## src/rtl/spi_pkg.sv

```systemverilog
// Shared types and constants for the SPI slave register interface.
package spi_pkg;

  localparam int ADDR_W         = 7;
  localparam int DATA_W         = 8;
  localparam int FRAME_BITS_DEF = 16;

  typedef enum logic [1:0] {
    ST_IDLE = 2'd0,
    ST_ADDR = 2'd1,
    ST_DATA = 2'd2,
    ST_DONE = 2'd3
  } state_e;

endpackage

```

## src/rtl/sig_sync.sv

```systemverilog
// Multi-flop synchronizer for an asynchronous input, with rise/fall detection
// computed from the synchronized value.
module sig_sync #(
  parameter int   STAGES  = 2,
  parameter logic RST_VAL = 1'b0
) (
  input  logic clk,
  input  logic reset_n,
  input  logic d_i,
  output logic q_o,
  output logic rise_o,
  output logic fall_o
);

  logic [STAGES-1:0] sync_q;
  logic [STAGES-1:0] sync_d;
  logic              prev_q;
  logic              prev_d;

  // Shift the raw input through the synchronizer chain.
  always_comb begin
    sync_d[0] = d_i;
    for (int i = 1; i < STAGES; i++) begin
      sync_d[i] = sync_q[i-1];
    end
    prev_d = sync_q[STAGES-1];
  end

  // Synchronizer and edge-history flops.
  always_ff @(posedge clk or negedge reset_n) begin
    if (!reset_n) begin
      sync_q <= {STAGES{RST_VAL}};
      prev_q <= RST_VAL;
    end else begin
      sync_q <= sync_d;
      prev_q <= prev_d;
    end
  end

  assign q_o    = sync_q[STAGES-1];
  assign rise_o = sync_q[STAGES-1] & ~prev_q;
  assign fall_o = ~sync_q[STAGES-1] & prev_q;

endmodule

```

## src/rtl/spi_slave_if.sv

```systemverilog
// SPI mode-0 slave: decodes rw/addr/data frames into register-access strobes
// and serializes read data back on miso, all in the clk domain.
module spi_slave_if
  import spi_pkg::*;
#(
  parameter int FRAME_BITS  = FRAME_BITS_DEF,
  parameter int SYNC_STAGES = 2
) (
  input  logic              clk,
  input  logic              reset_n,
  input  logic              sclk,
  input  logic              cs_n,
  input  logic              mosi,
  output logic              miso,
  output logic              miso_oe,
  output logic [ADDR_W-1:0] addr,
  output logic              addr_dv,
  output logic              rw_out,
  output logic [DATA_W-1:0] rx_d,
  output logic              rxdv,
  input  logic [DATA_W-1:0] tx_d
);

  localparam int CNT_W      = $clog2(FRAME_BITS + 1);
  localparam int FLUSH_W    = $clog2(SYNC_STAGES + 2);
  localparam int FLUSH_LAST = SYNC_STAGES + 1;

  logic sclk_lvl_unused;
  logic sclk_rise_s, sclk_fall_s;
  logic cs_s, cs_rise_s, cs_fall_s;
  logic mosi_s;
  logic [1:0] mosi_edges_unused;
  logic start_s;
  logic [DATA_W-1:0] byte_s;

  state_e            state_q, state_d;
  logic [CNT_W-1:0]  cnt_q, cnt_d;
  logic [DATA_W-1:0] shift_q, shift_d;
  logic [DATA_W-1:0] txsh_q, txsh_d;
  logic              tx_loaded_q, tx_loaded_d;
  logic [ADDR_W-1:0] addr_q, addr_d;
  logic              rw_q, rw_d;
  logic [DATA_W-1:0] rx_byte_q, rx_byte_d;
  logic              addr_dv_q, addr_dv_d;
  logic              rxdv_q, rxdv_d;
  logic              oe_q, oe_d;
  logic              miso_q, miso_d;
  logic [FLUSH_W-1:0] flush_q, flush_d;
  logic              armed_q, armed_d;

  sig_sync #(.STAGES(SYNC_STAGES), .RST_VAL(1'b0)) u_sync_sclk (
    .clk(clk), .reset_n(reset_n), .d_i(sclk),
    .q_o(sclk_lvl_unused), .rise_o(sclk_rise_s), .fall_o(sclk_fall_s)
  );

  sig_sync #(.STAGES(SYNC_STAGES), .RST_VAL(1'b1)) u_sync_cs (
    .clk(clk), .reset_n(reset_n), .d_i(cs_n),
    .q_o(cs_s), .rise_o(cs_rise_s), .fall_o(cs_fall_s)
  );

  sig_sync #(.STAGES(SYNC_STAGES), .RST_VAL(1'b0)) u_sync_mosi (
    .clk(clk), .reset_n(reset_n), .d_i(mosi),
    .q_o(mosi_s), .rise_o(mosi_edges_unused[0]), .fall_o(mosi_edges_unused[1])
  );

  assign byte_s  = {shift_q[DATA_W-2:0], mosi_s};
  assign start_s = cs_fall_s & armed_q;

  // The reset value of the cs_n synchronizer would fake a falling edge if
  // cs_n is already low at reset release; only arm once cs_n is seen high.
  always_comb begin
    if (flush_q != FLUSH_W'(FLUSH_LAST)) begin
      flush_d = flush_q + FLUSH_W'(1);
    end else begin
      flush_d = flush_q;
    end
    if (!armed_q && (flush_q == FLUSH_W'(FLUSH_LAST)) && cs_s) begin
      armed_d = 1'b1;
    end else begin
      armed_d = armed_q;
    end
  end

  // Frame FSM: next state, shift registers and output strobes.
  always_comb begin
    state_d     = state_q;
    cnt_d       = cnt_q;
    shift_d     = shift_q;
    txsh_d      = txsh_q;
    tx_loaded_d = tx_loaded_q;
    addr_d      = addr_q;
    rw_d        = rw_q;
    rx_byte_d   = rx_byte_q;
    oe_d        = oe_q;
    addr_dv_d   = 1'b0;
    rxdv_d      = 1'b0;
    case (state_q)
      ST_IDLE, ST_DONE: begin
        if (start_s) begin
          state_d     = ST_ADDR;
          cnt_d       = {CNT_W{1'b0}};
          shift_d     = {DATA_W{1'b0}};
          txsh_d      = {DATA_W{1'b0}};
          tx_loaded_d = 1'b0;
          oe_d        = 1'b0;
        end else if (cs_rise_s) begin
          state_d = ST_IDLE;
          txsh_d  = {DATA_W{1'b0}};
          oe_d    = 1'b0;
        end else begin
          state_d = state_q;
        end
      end
      ST_ADDR: begin
        if (cs_rise_s) begin
          state_d = ST_IDLE;
          oe_d    = 1'b0;
        end else if (sclk_rise_s) begin
          shift_d = byte_s;
          cnt_d   = cnt_q + CNT_W'(1);
          if (cnt_q == CNT_W'(ADDR_W)) begin
            state_d   = ST_DATA;
            rw_d      = byte_s[DATA_W-1];
            addr_d    = byte_s[ADDR_W-1:0];
            addr_dv_d = 1'b1;
            oe_d      = byte_s[DATA_W-1];
          end else begin
            state_d = ST_ADDR;
          end
        end else begin
          state_d = ST_ADDR;
        end
      end
      ST_DATA: begin
        if (cs_rise_s) begin
          state_d = ST_IDLE;
          txsh_d  = {DATA_W{1'b0}};
          oe_d    = 1'b0;
        end else if (sclk_rise_s) begin
          shift_d = byte_s;
          cnt_d   = cnt_q + CNT_W'(1);
          if (cnt_q == CNT_W'(FRAME_BITS - 1)) begin
            state_d = ST_DONE;
            if (!rw_q) begin
              rx_byte_d = byte_s;
              rxdv_d    = 1'b1;
            end else begin
              rx_byte_d = rx_byte_q;
            end
          end else begin
            state_d = ST_DATA;
          end
        end else if (sclk_fall_s && rw_q) begin
          // First fall after the address byte loads tx_d; later falls shift.
          if (!tx_loaded_q) begin
            txsh_d      = tx_d;
            tx_loaded_d = 1'b1;
          end else begin
            txsh_d = {txsh_q[DATA_W-2:0], 1'b0};
          end
        end else begin
          state_d = ST_DATA;
        end
      end
      default: begin
        state_d = ST_IDLE;
        oe_d    = 1'b0;
      end
    endcase
    miso_d = oe_d & txsh_d[DATA_W-1];
  end

  // State and datapath registers.
  always_ff @(posedge clk or negedge reset_n) begin
    if (!reset_n) begin
      state_q     <= ST_IDLE;
      cnt_q       <= {CNT_W{1'b0}};
      shift_q     <= {DATA_W{1'b0}};
      txsh_q      <= {DATA_W{1'b0}};
      tx_loaded_q <= 1'b0;
      addr_q      <= {ADDR_W{1'b0}};
      rw_q        <= 1'b0;
      rx_byte_q   <= {DATA_W{1'b0}};
      addr_dv_q   <= 1'b0;
      rxdv_q      <= 1'b0;
      oe_q        <= 1'b0;
      miso_q      <= 1'b0;
      flush_q     <= {FLUSH_W{1'b0}};
      armed_q     <= 1'b0;
    end else begin
      state_q     <= state_d;
      cnt_q       <= cnt_d;
      shift_q     <= shift_d;
      txsh_q      <= txsh_d;
      tx_loaded_q <= tx_loaded_d;
      addr_q      <= addr_d;
      rw_q        <= rw_d;
      rx_byte_q   <= rx_byte_d;
      addr_dv_q   <= addr_dv_d;
      rxdv_q      <= rxdv_d;
      oe_q        <= oe_d;
      miso_q      <= miso_d;
      flush_q     <= flush_d;
      armed_q     <= armed_d;
    end
  end

  assign miso    = miso_q;
  assign miso_oe = oe_q;
  assign addr    = addr_q;
  assign addr_dv = addr_dv_q;
  assign rw_out  = rw_q;
  assign rx_d    = rx_byte_q;
  assign rxdv    = rxdv_q;

endmodule
```

## config.mk

```make
export PLATFORM = ihp-sg13g2
export DESIGN_NAME = spi_slave_if
export DESIGN_NICKNAME = d
export VERILOG_FILES = /design/src/rtl/spi_pkg.sv /design/src/rtl/sig_sync.sv /design/src/rtl/spi_slave_if.sv
export SDC_FILE = /design/constraint.sdc
export NUM_CORES = 1
export LEC_CHECK = 0
export CORE_MARGIN = 20
export CORE_UTILIZATION = 41
export CTS_CLUSTER_SIZE = 6
export DETAILED_ROUTE_END_ITERATION = 7
export DONT_BUFFER_PORTS = 1
export GPL_TIMING_DRIVEN = 1
export SLEW_MARGIN = 25
export SYNTH_ARGS = -nofsm -noshare
export SYNTH_HDL_FRONTEND = slang
export SYNTH_SLANG_ARGS = --single-unit
```

## constraint.sdc

```tcl
create_clock -name clk -period 1.4 [get_ports clk]
set_clock_uncertainty 0.1 [all_clocks]
set_input_delay 0.21 -clock clk [delete_from_list [all_inputs] [get_ports clk]]
set_output_delay 0.21 -clock clk [all_outputs]
set_load 0.01 [all_outputs]
```

==> results of run 1 <==
## per-layer routing
metal	up-vias	global-route usage	wire length [um]
Metal1	793	-	-
Metal2	672	0.1075	3524
Metal3	9	0.06983	2824
Metal4	0	0	56
Metal5	-	0	0
## sequential cells by signal (all words and copies together) (netlist names)
name                cells
rx_d                    8
u_sync_cs.sync_q        2
state_q                 2
flush_q                 2
shift_q                 7
miso_oe                 1
rxdv                    1
armed_q                 1
miso                    1
cnt_q                   5
u_sync_cs.prev_q        1
u_sync_mosi.sync_q      2
addr                    7
addr_dv                 1
txsh_q                  8
tx_loaded_q             1
rw_out                  1
u_sync_sclk.prev_q      1
u_sync_sclk.sync_q      2
## stage by stage
stage               std cells  power (mW)  utilization  hold slack (ns)
floorplan                 208       2.287            -          0.08358
global placement          210       2.279       0.4209          0.08421
detailed placement        210       2.281       0.4209          0.08422
CTS                       228       2.873       0.4464          0.06729
global route              236       2.942       0.4521          0.06098
finish                    236       2.856       0.4521          0.08155
## worst paths after layout
kind	startpoint	to	cells after the start
setup / recovery	reset_n	txsh_q[0]$_DFFE_PN0P_	4
hold / removal	tx_d[5]	txsh_q[5]$_DFFE_PN0P_	3
setup reg to reg	cnt_q[2]$_DFFE_PN0P_	addr[5]$_DFFE_PN0P_	5
hold reg to reg	u_sync_mosi.sync_q[0]$_DFF_PN0_	u_sync_mosi.sync_q[1]$_DFF_PN0_	0
max in group clk	cnt_q[2]$_DFFE_PN0P_	addr[5]$_DFFE_PN0P_	5
min in group asynchronous	reset_n	shift_q[3]$_DFFE_PN0P_	2
## kinds of logic after synthesis
logic type | Yosys count | synth area share
xor+xnor | 3 | 0.01011
simple gates | 67 | 0.1424
buf+inv | 32 | 0.06658
compound gates | 27 | 0.06108
flops | 54 | 0.6144
mux | 25 | 0.1054
## cells in the final DEF (no fill, tap or decap)
cell            n
a221oi_1        1
nor4_2          1
buf_2           2
buf_1          18
a21o_1          2
nor2b_1         4
dlygate4sd3_1   7
nand3_1         2
buf_4           9
mux2_1         25
and2_1          2
nand3b_1        4
xor2_1          2
nor2_1         10
and3_1          4
dfrbpq_1       54
or2_1           2
nand2_1        21
nor3_1          3
a21oi_1         2
xnor2_1         1
nor4_1          1
nand2b_1        7
nand4_1         4
o21ai_1        19
a22oi_1         3
inv_1          24
and4_1          2
## power groups by stage
stage / Combinational, mW / Clock, mW / Sequential [mW]
final: 0.137 / 0.568 / 2.15
after global routing: 0.153 / 0.638 / 2.15
after CTS: 0.132 / 0.591 / 2.15
after detailed placement: 0.0999 / 0 / 2.18
after global placement: 0.0990 / 0 / 2.18
after floorplan: 0.112 / 0 / 2.17
## what timing repair did
item / CTS / global route
hold buffers: 7 / 0
endpoints found under the setup margin: 0 / 0
endpoints found under the hold margin: 25 / 0
## layout make-up
cell class	instances	area (sq um)	share of cell area
sequential	54	2645	0.5823
clock inverter	2	10.89	0.002396
multi-input combinational	122	1374	0.3023
inverter	22	119.8	0.02636
timing repair buffer	27	263.1	0.05791
clock buffer	9	130.6	0.02875
## tightest hold or removal path, delay by kind of cell
family,cells,cell delay (ns)
muxes,1,0.10
and+or+nand+nor,1,0.04
AOI/OAI and AO/OA,1,0.04
==> flow_summary.json, run 1 <==
{
  "status": "finished clean",
  "period_share": 0.9398,
  "drt-total-wl_um": 6405,
  "cts_root_buf": "buf_4",
  "p_int_mw": 2.419,
  "place_area_sq_um": 4229,
  "nWellTaps": 0,
  "syn_nets": 221,
  "syn_area_sq_um": 4306,
  "path_cells": "dlygate4sd3_1, buf_1, buf_1, buf_1",
  "htree_levels": 3,
  "ys_seq_elements": 54,
  "cp_slowest_cell": "dlygate4sd3_1",
  "tightest_slew_ns": 0.2522,
  "critPathBufInv": 4,
  "numCtsBuffers": 9,
  "grt_pass1_vias": 1514,
  "pin_count": 33,
  "firstDrtPassIters": 3,
  "power_switching_mw": 0.4368,
  "cts_setup_buffers": 0,
  "clock_latency_ns": 0.23,
  "p_per_area_nw_per_um2": 628.7,
  "cp_common_cell": "buf_1",
  "die-width_um": 142.5,
  "yosys_warnings": 1,
  "irDropWorstVdd_v": 0.003356,
  "path_class": "in -> async",
  "relSlewSlack": 0.8994,
  "leakage_nw": 364.4,
  "pwr-share-comb": 0.048,
  "grt_max_degree": 22,
  "pre_cts_ws_ns": 0.1304,
  "place.gp.congestion": 0.4689,
  "grt-ovfl-total": 0,
  "fmax_mhz": 760.1,
  "die_area_sq_um": 20300,
  "ys.flop_type": "dfrbpq_1",
  "netSwitchingFraction": 0.1529,
  "fin_setup_tns_ns": 0,
  "post-dp-hpwl_um": 4206,
  "clkTransAtPathRegs_ns": 0.05,
  "synth_largest_area_cell": "dfrbpq_1",
  "drv_cap": 0,
  "p_seq_frac": 0.753,
  "cp_slowest_stage_delay_ns": 0.36,
  "synth_most_common_cell": "dfrbpq_1",
  "worstPathArrival_ns": 1.27,
  "fp-row-count": 26,
  "cts_tree": "done",
  "rsz0062_at_grt": "no",
  "ant_nets": 0,
  "remaining_drc_errors": 0,
  "antenna_found_initial": 0,
  "final_cell_area_sq_um": 4543,
  "diodes": 0,
  "reg2reg_slack_ns": 0.11,
  "cts_resized": 0,
  "syn_to_final_growth_pct": 5.520,
  "synth_top_area_share": 0.6144,
  "end_kind": "async pin",
  "synth_cell_types": 28,
  "syn-instance-count": 208,
  "path_max_fanout": 8,
  "cp_top_family": "buffers and inverters",
  "core_area_sq_um": 10050,
  "layout_setup_ws_ns": 0.08434,
  "synth.avg_cell_area_sq_um": 20.70,
  "drv_slew": 0,
  "setup_viol": 0,
  "portBuffers": 0,
  "drive_gt1_frac": 0.05085,
  "vias": 1474,
  "drtIter0Drc": 52,
  "crit_required_ns": 1.35,
  "clockBufferDepth": 2,
  "synth_seq_area_share": 0.6144,
  "hold_viol": 0,
  "fin_crit_ns": 1.316,
  "drv_fanout": 0,
  "cts_sinks": 54,
  "clockPowerShare": 0.199,
  "nets": 249,
  "die_h_um": 142.5,
  "grt_pass1_wl_um": 9612,
  "synth_common_cells": "54 x dfrbpq_1, 25 x mux2_1, 22 x inv_1",
  "grt_usage": 0.04323,
  "routed_via_density": 6.246,
  "worstHoldPathType": "in -> reg",
  "synth.area.top_cells": "dfrbpq_1 61%, mux2_1 11%, o21ai_1 4.0%, nand2_1 3.5%, inv_1 2.8%",
  "initial_core_util": 0.4285,
  "fillers": 592,
  "start_kind": "primary input",
  "post_drt_wl_per_cell_um": 27.14
}
Note: power is estimated with default switching activity, not from simulation.
==> inputs of run 2 (changes only) <==
--- a/config.mk
+++ b/config.mk
@@ -7,5 +7,5 @@
 export LEC_CHECK = 0
 export CORE_MARGIN = 20
-export CORE_UTILIZATION = 41
+export CORE_UTILIZATION = 30
 export CTS_CLUSTER_SIZE = 6
 export DETAILED_ROUTE_END_ITERATION = 7
==> constraint.sdc (replaced) <==
create_clock -name clk -period 1.4 [get_ports clk]
set_clock_uncertainty 0.1 [all_clocks]
set_input_delay 0.21 -clock clk [delete_from_list [all_inputs] [get_ports clk]]
set_output_delay 0.21 -clock clk [all_outputs]
set_load 0.02 [all_outputs]
==> run 2 against run 1 <==
  * The run now ends with fanout limit unresolved
  * Clock power barely moved
  * Critical path depth rose by 1
  * Register-to-register slack gained 0.02 ns
  * Global-route usage decreased by 0.84 points
  * Worst setup slack better by 0.049 ns
  * Worst hold slack is essentially flat
  * First-iteration DRC count up 83%
  * Largest cell class unchanged
  * Highest routed layer unchanged
==> flow_summary.json, run 2 (synthesized netlist as in run 1, its figures left out) <==
{
  "hold_slack_ns": 0.08168,
  "core_area_sq_um": 13550,
  "place.gp.congestion": 0.4840,
  "remaining_drc_errors": 0,
  "register_area_sq_um": 2645,
  "portBuffers": 0,
  "worstHoldPathType": "in -> reg",
  "leakage_nw": 586.7,
  "p_seq_frac": 0.755,
  "violations": "fanout limit",
  "post-dp-hpwl_um": 4500,
  "path_class": "reg -> reg",
  "die_h_um": 159.8,
  "worstHoldStart": "tx_d[2]",
  "hold_buffers": 6,
  "drv_slew": 0,
  "reg2reg_from": "cnt_q[2]$_DFFE_PN0P_",
  "cts_setup_buffers": 0,
  "rsz0062_at_grt": "no",
  "cp_slowest_cell": "dfrbpq_1",
  "worstHoldPathCells": 3,
  "nWellTaps": 0,
  "grt-ovfl-total": 0,
  "hold_path_end": "txsh_q[2]$_DFFE_PN0P_",
  "routed_via_density": 6.250,
  "wl_metal4_um": 48,
  "fin_setup_tns_ns": 0,
  "grt_max_degree": 55,
  "diodes": 0,
  "start_kind": "flip-flop",
  "period_share": 0.9048,
  "power_switching_mw": 0.4295,
  "place_area_sq_um": 4235,
  "clockPowerShare": 0.198,
  "reg2reg_slack_ns": 0.13,
  "p_int_mw": 2.421,
  "final_cell_area_sq_um": 4540,
  "grt_pass1_vias": 1588,
  "pin_count": 33,
  "drtIter0Drc": 95,
  "pwr-share-comb": 0.047,
  "final_cell_mix": "54 x dfrbpq_1, 25 x mux2_1, 24 x inv_1",
  "fillers": 850,
  "final_common_cell": "dfrbpq_1",
  "path_cells": "nand2b_1, nor4_1, nand2_1, buf_1, mux2_1",
  "htree_levels": 3,
  "path_max_fanout": 5,
  "wl_metal3_um": 3194,
  "netSwitchingFraction": 0.1506,
  "crit_required_ns": 1.41,
  "p_per_area_nw_per_um2": 628.1,
  "nets": 245,
  "cts_sinks": 54,
  "drt-total-wl_um": 6530,
  "multi_input_area_sq_um": 1374,
  "drv_fanout": 2,
  "grt_usage": 0.03485,
  "clock_latency_ns": 0.23,
  "fp-row-count": 30,
  "r2r_end": "addr[3]$_DFFE_PN0P_",
  "wl_metal2_um": 3287,
  "fin_crit_ns": 1.267,
  "drv_cap": 0,
  "firstDrtPassIters": 4,
  "fmax_mhz": 789.4,
  "die_area_sq_um": 25540,
  "ff2ff_path_depth": 5,
  "initial_core_util": 0.3177,
  "die-width_um": 159.8,
  "grt_pass1_wl_um": 9972,
  "irDropWorstVdd_v": 0.005244,
  "setup_viol": 0,
  "end_kind": "flip-flop",
  "cts_tree": "done",
  "vias": 1450,
  "syn_to_final_growth_pct": 5.436,
  "relSlewSlack": 0.7154,
  "worstPathArrival_ns": 1.28,
  "hold_viol": 0,
  "numCtsBuffers": 9,
  "ant_nets": 0,
  "post_drt_wl_per_cell_um": 28.15,
  "clkTransAtPathRegs_ns": 0.05,
  "cp_slowest_stage_delay_ns": 0.23,
  "tightest_slew_ns": 0.7137,
  "drive_gt1_frac": 0.04741,
  "antenna_found_initial": 0,
  "status": "complete, but fails checks",
  "cts_resized": 0,
  "clockBufferDepth": 2,
  "cts_root_buf": "buf_4"
}
run 2: cell type report:
class | instances | area share
clock buffer | 9 | 0.02878
clock inverter | 2 | 0.002398
inverter | 22 | 0.02638
multi-input combinational | 122 | 0.3026
sequential | 54 | 0.5827
timing repair buffer | 23 | 0.05715
run 2: layer usage:
layer / share of wire / vias to the layer above / global-route usage
Metal5: 0 / - / 0
Metal4: 0.0074 / 0 / 0
Metal3: 0.49 / 12 / 0.06322
Metal2: 0.50 / 650 / 0.07759
Metal1: - / 788 / -
run 2: worst max path at each step:
| stage | startpoint | end | slack (ns) | cells after the start |
|---|---|---|---|---|
| after floorplan | state_q[0]$_DFFE_PN0P_ | cnt_q[0]$_DFFE_PN0P_ | 0.27 | 7 |
| after global placement | cnt_q[2]$_DFFE_PN0P_ | addr[3]$_DFFE_PN0P_ | 0.14 | 5 |
| after detailed placement | cnt_q[2]$_DFFE_PN0P_ | rx_d[1]$_DFFE_PN0P_ | 0.15 | 5 |
| after CTS | cnt_q[2]$_DFFE_PN0P_ | addr[3]$_DFFE_PN0P_ | 0.13 | 5 |
| after global routing | cnt_q[2]$_DFFE_PN0P_ | addr[3]$_DFFE_PN0P_ | 0.007 | 5 |
| final | cnt_q[2]$_DFFE_PN0P_ | addr[3]$_DFFE_PN0P_ | 0.13 | 5 |
run 2: critical path, delay by kind of cell, from the launching register on:
kind | cells | cell delay [ns]
and+or+nand+nor | 3 | 0.48
DFF | 1 | 0.23
buffers and inverters | 1 | 0.18
muxes | 1 | 0.16
run 2: power groups by stage:
stage	Combinational, mW	Sequential (mW)	Clock, mW
3_5_place_dp	0.0980	2.18	0
5_1_grt	0.149	2.15	0.643
2_1_floorplan	0.112	2.17	0
3_3_place_gp	0.0962	2.18	0
6_report	0.134	2.15	0.566
4_1_cts	0.109	2.15	0.594
run 2: stage by stage:
| step | std cells | setup slack, ns | total power, mW | utilization |
|---|---|---|---|---|
| 6_report | 232 | 0.1332 | 2.851 | 0.3349 |
| 5_1_grt | 232 | 0.006619 | 2.946 | 0.3349 |
| 4_1_cts | 228 | 0.1324 | 2.854 | 0.3301 |
| 3_5_place_dp | 211 | 0.1498 | 2.280 | 0.3125 |
| 3_3_place_gp | 211 | 0.1415 | 2.277 | 0.3125 |
| 2_1_floorplan | 208 | 0.2685 | 2.287 | - |
==> inputs of run 3 (changes only) <==
Settings changed: CORE_UTILIZATION 30 to 60, MAX_ROUTING_LAYER set to Metal4, PLACE_DENSITY set to 0.8.
==> run 3 against run 2 <==
  * The flow now finishes without violations
  * First-iteration DRC count down 6.3%
  * Utilization up 34 points
  * Total power down 0.58%
  * Clock-buffer cell count unchanged
  * Sequential cell count unchanged
  * Cell count up 1.7%
  * Critical path type is now in -> async
==> flow_summary.json, run 3 (synthesized netlist as in run 1, its figures left out) <==
{
  "relSlewSlack": 0.8736,
  "register_area_sq_um": 2645,
  "pre_cts_ws_ns": 0.1637,
  "path_max_fanout": 8,
  "syn_to_final_growth_pct": 5.563,
  "diodes": 0,
  "rsz0062_at_grt": "no",
  "clockBufferDepth": 2,
  "post_drt_wl_per_cell_um": 27.81,
  "cts_setup_buffers": 0,
  "die_area_sq_um": 15550,
  "path_class": "in -> async",
  "cp_top_family": "buffers and inverters",
  "p_total_mw": 2.835,
  "cts_root_buf": "buf_4",
  "core_area_sq_um": 6706,
  "place_area_sq_um": 4229,
  "layout_setup_ws_ns": 0.05727,
  "die_h_um": 124.7,
  "die-width_um": 124.7,
  "final_cell_area_sq_um": 4545,
  "fin_cells": 236,
  "cts_tree": "done",
  "grt-ovfl-total": 0,
  "grt_pass1_wl_um": 9784,
  "setup_viol": 0,
  "cp_slowest_stage_delay_ns": 0.41,
  "fmax_mhz": 744.8,
  "vias": 1543,
  "ant_nets": 0,
  "clkTransAtPathRegs_ns": 0.05,
  "worstPathArrival_ns": 1.30,
  "critPathBufInv": 4,
  "fp-row-count": 21,
  "htree_levels": 3,
  "path_cells": "dlygate4sd3_1, buf_1, buf_2, buf_1",
  "fin_setup_tns_ns": 0,
  "fillers": 292,
  "grt_usage": 0.07964,
  "final_common_cell": "dfrbpq_1",
  "p_per_area_nw_per_um2": 623.7,
  "initial_core_util": 0.6420,
  "start_kind": "primary input",
  "leakage_nw": 162.7,
  "drtIter0Drc": 89,
  "worstHoldPathType": "in -> reg",
  "remaining_drc_errors": 0,
  "dp_cells": 210,
  "drv_slew": 0,
  "nets": 249,
  "nWellTaps": 0,
  "numCtsBuffers": 9,
  "final_util": 0.6778,
  "hold_viol": 0,
  "clock_latency_ns": 0.23,
  "cp_common_cell": "buf_1",
  "drv_fanout": 0,
  "firstDrtPassIters": 4,
  "irDropWorstVdd_v": 0.005002,
  "final_cell_mix": "54 x dfrbpq_1, 25 x mux2_1, 24 x inv_1",
  "crit_required_ns": 1.36,
  "period_share": 0.9591,
  "portBuffers": 0,
  "cts_sinks": 54,
  "drv_cap": 0,
  "routed_via_density": 6.538,
  "cp_slowest_cell": "dlygate4sd3_1",
  "post-dp-hpwl_um": 4508,
  "drive_gt1_frac": 0.05508,
  "antenna_found_initial": 0,
  "grt_max_degree": 24,
  "end_kind": "async pin",
  "fin_crit_ns": 1.343,
  "multi_input_area_sq_um": 1374,
  "status": "finished clean",
  "hold_slack_ns": 0.09287,
  "place.gp.congestion": 0.6057,
  "grt_pass1_vias": 1518,
  "tightest_slew_ns": 0.3169,
  "pin_count": 33,
  "drt-total-wl_um": 6562
}
run 3: power by group:
part / internal [mW] / switching, mW
Sequential: 2.13 / 0.0289
Combinational: 0.0539 / 0.0842
Clock: 0.241 / 0.301
Total: 2.42 / 0.414
run 3: layer usage:
metal,share of wire,GRT usage,vias to the layer above,routed length (um)
Metal5,0,-,-,0
Metal4,0.044,0.003612,0,288
Metal3,0.45,0.08764,52,2950
Metal2,0.51,0.1451,696,3323
Metal1,-,-,795,-
run 3: final timing paths:
kind / from / to / slack [ns] / cells past startpoint
min in group asynchronous: reset_n / txsh_q[6]$_DFFE_PN0P_ / 0.41 / 1
setup / recovery: reset_n / addr_dv$_DFF_PN0_ / 0.06 / 4
setup reg to reg: cnt_q[2]$_DFFE_PN0P_ / addr[0]$_DFFE_PN0P_ / 0.15 / 5
hold reg to reg: u_sync_cs.sync_q[0]$_DFF_PN1_ / u_sync_cs.sync_q[1]$_DFF_PN1_ / 0.09 / 0
max in group clk: cnt_q[2]$_DFFE_PN0P_ / addr[0]$_DFFE_PN0P_ / 0.15 / 5
hold / removal: tx_d[5] / txsh_q[5]$_DFFE_PN0P_ / 0.09 / 3
run 3: worst min-delay path, stage by stage:
cell	delay, ns
mux2_1	0.10
nand2_1	0.04
o21ai_1	0.04
run 3: final cells by class:
type | count | share of cell area
clock buffer | 9 | 0.02874
clock inverter | 2 | 0.002395
inverter | 22 | 0.02635
multi-input combinational | 122 | 0.3022
sequential | 54 | 0.5820
timing repair buffer | 27 | 0.05828
run 3: what timing repair did:
item / CTS / global route
hold endpoints to repair: 27 / 0
setup endpoints to repair: 0 / 8
hold buffers: 7 / 0
gates resized for setup: 0 / 1
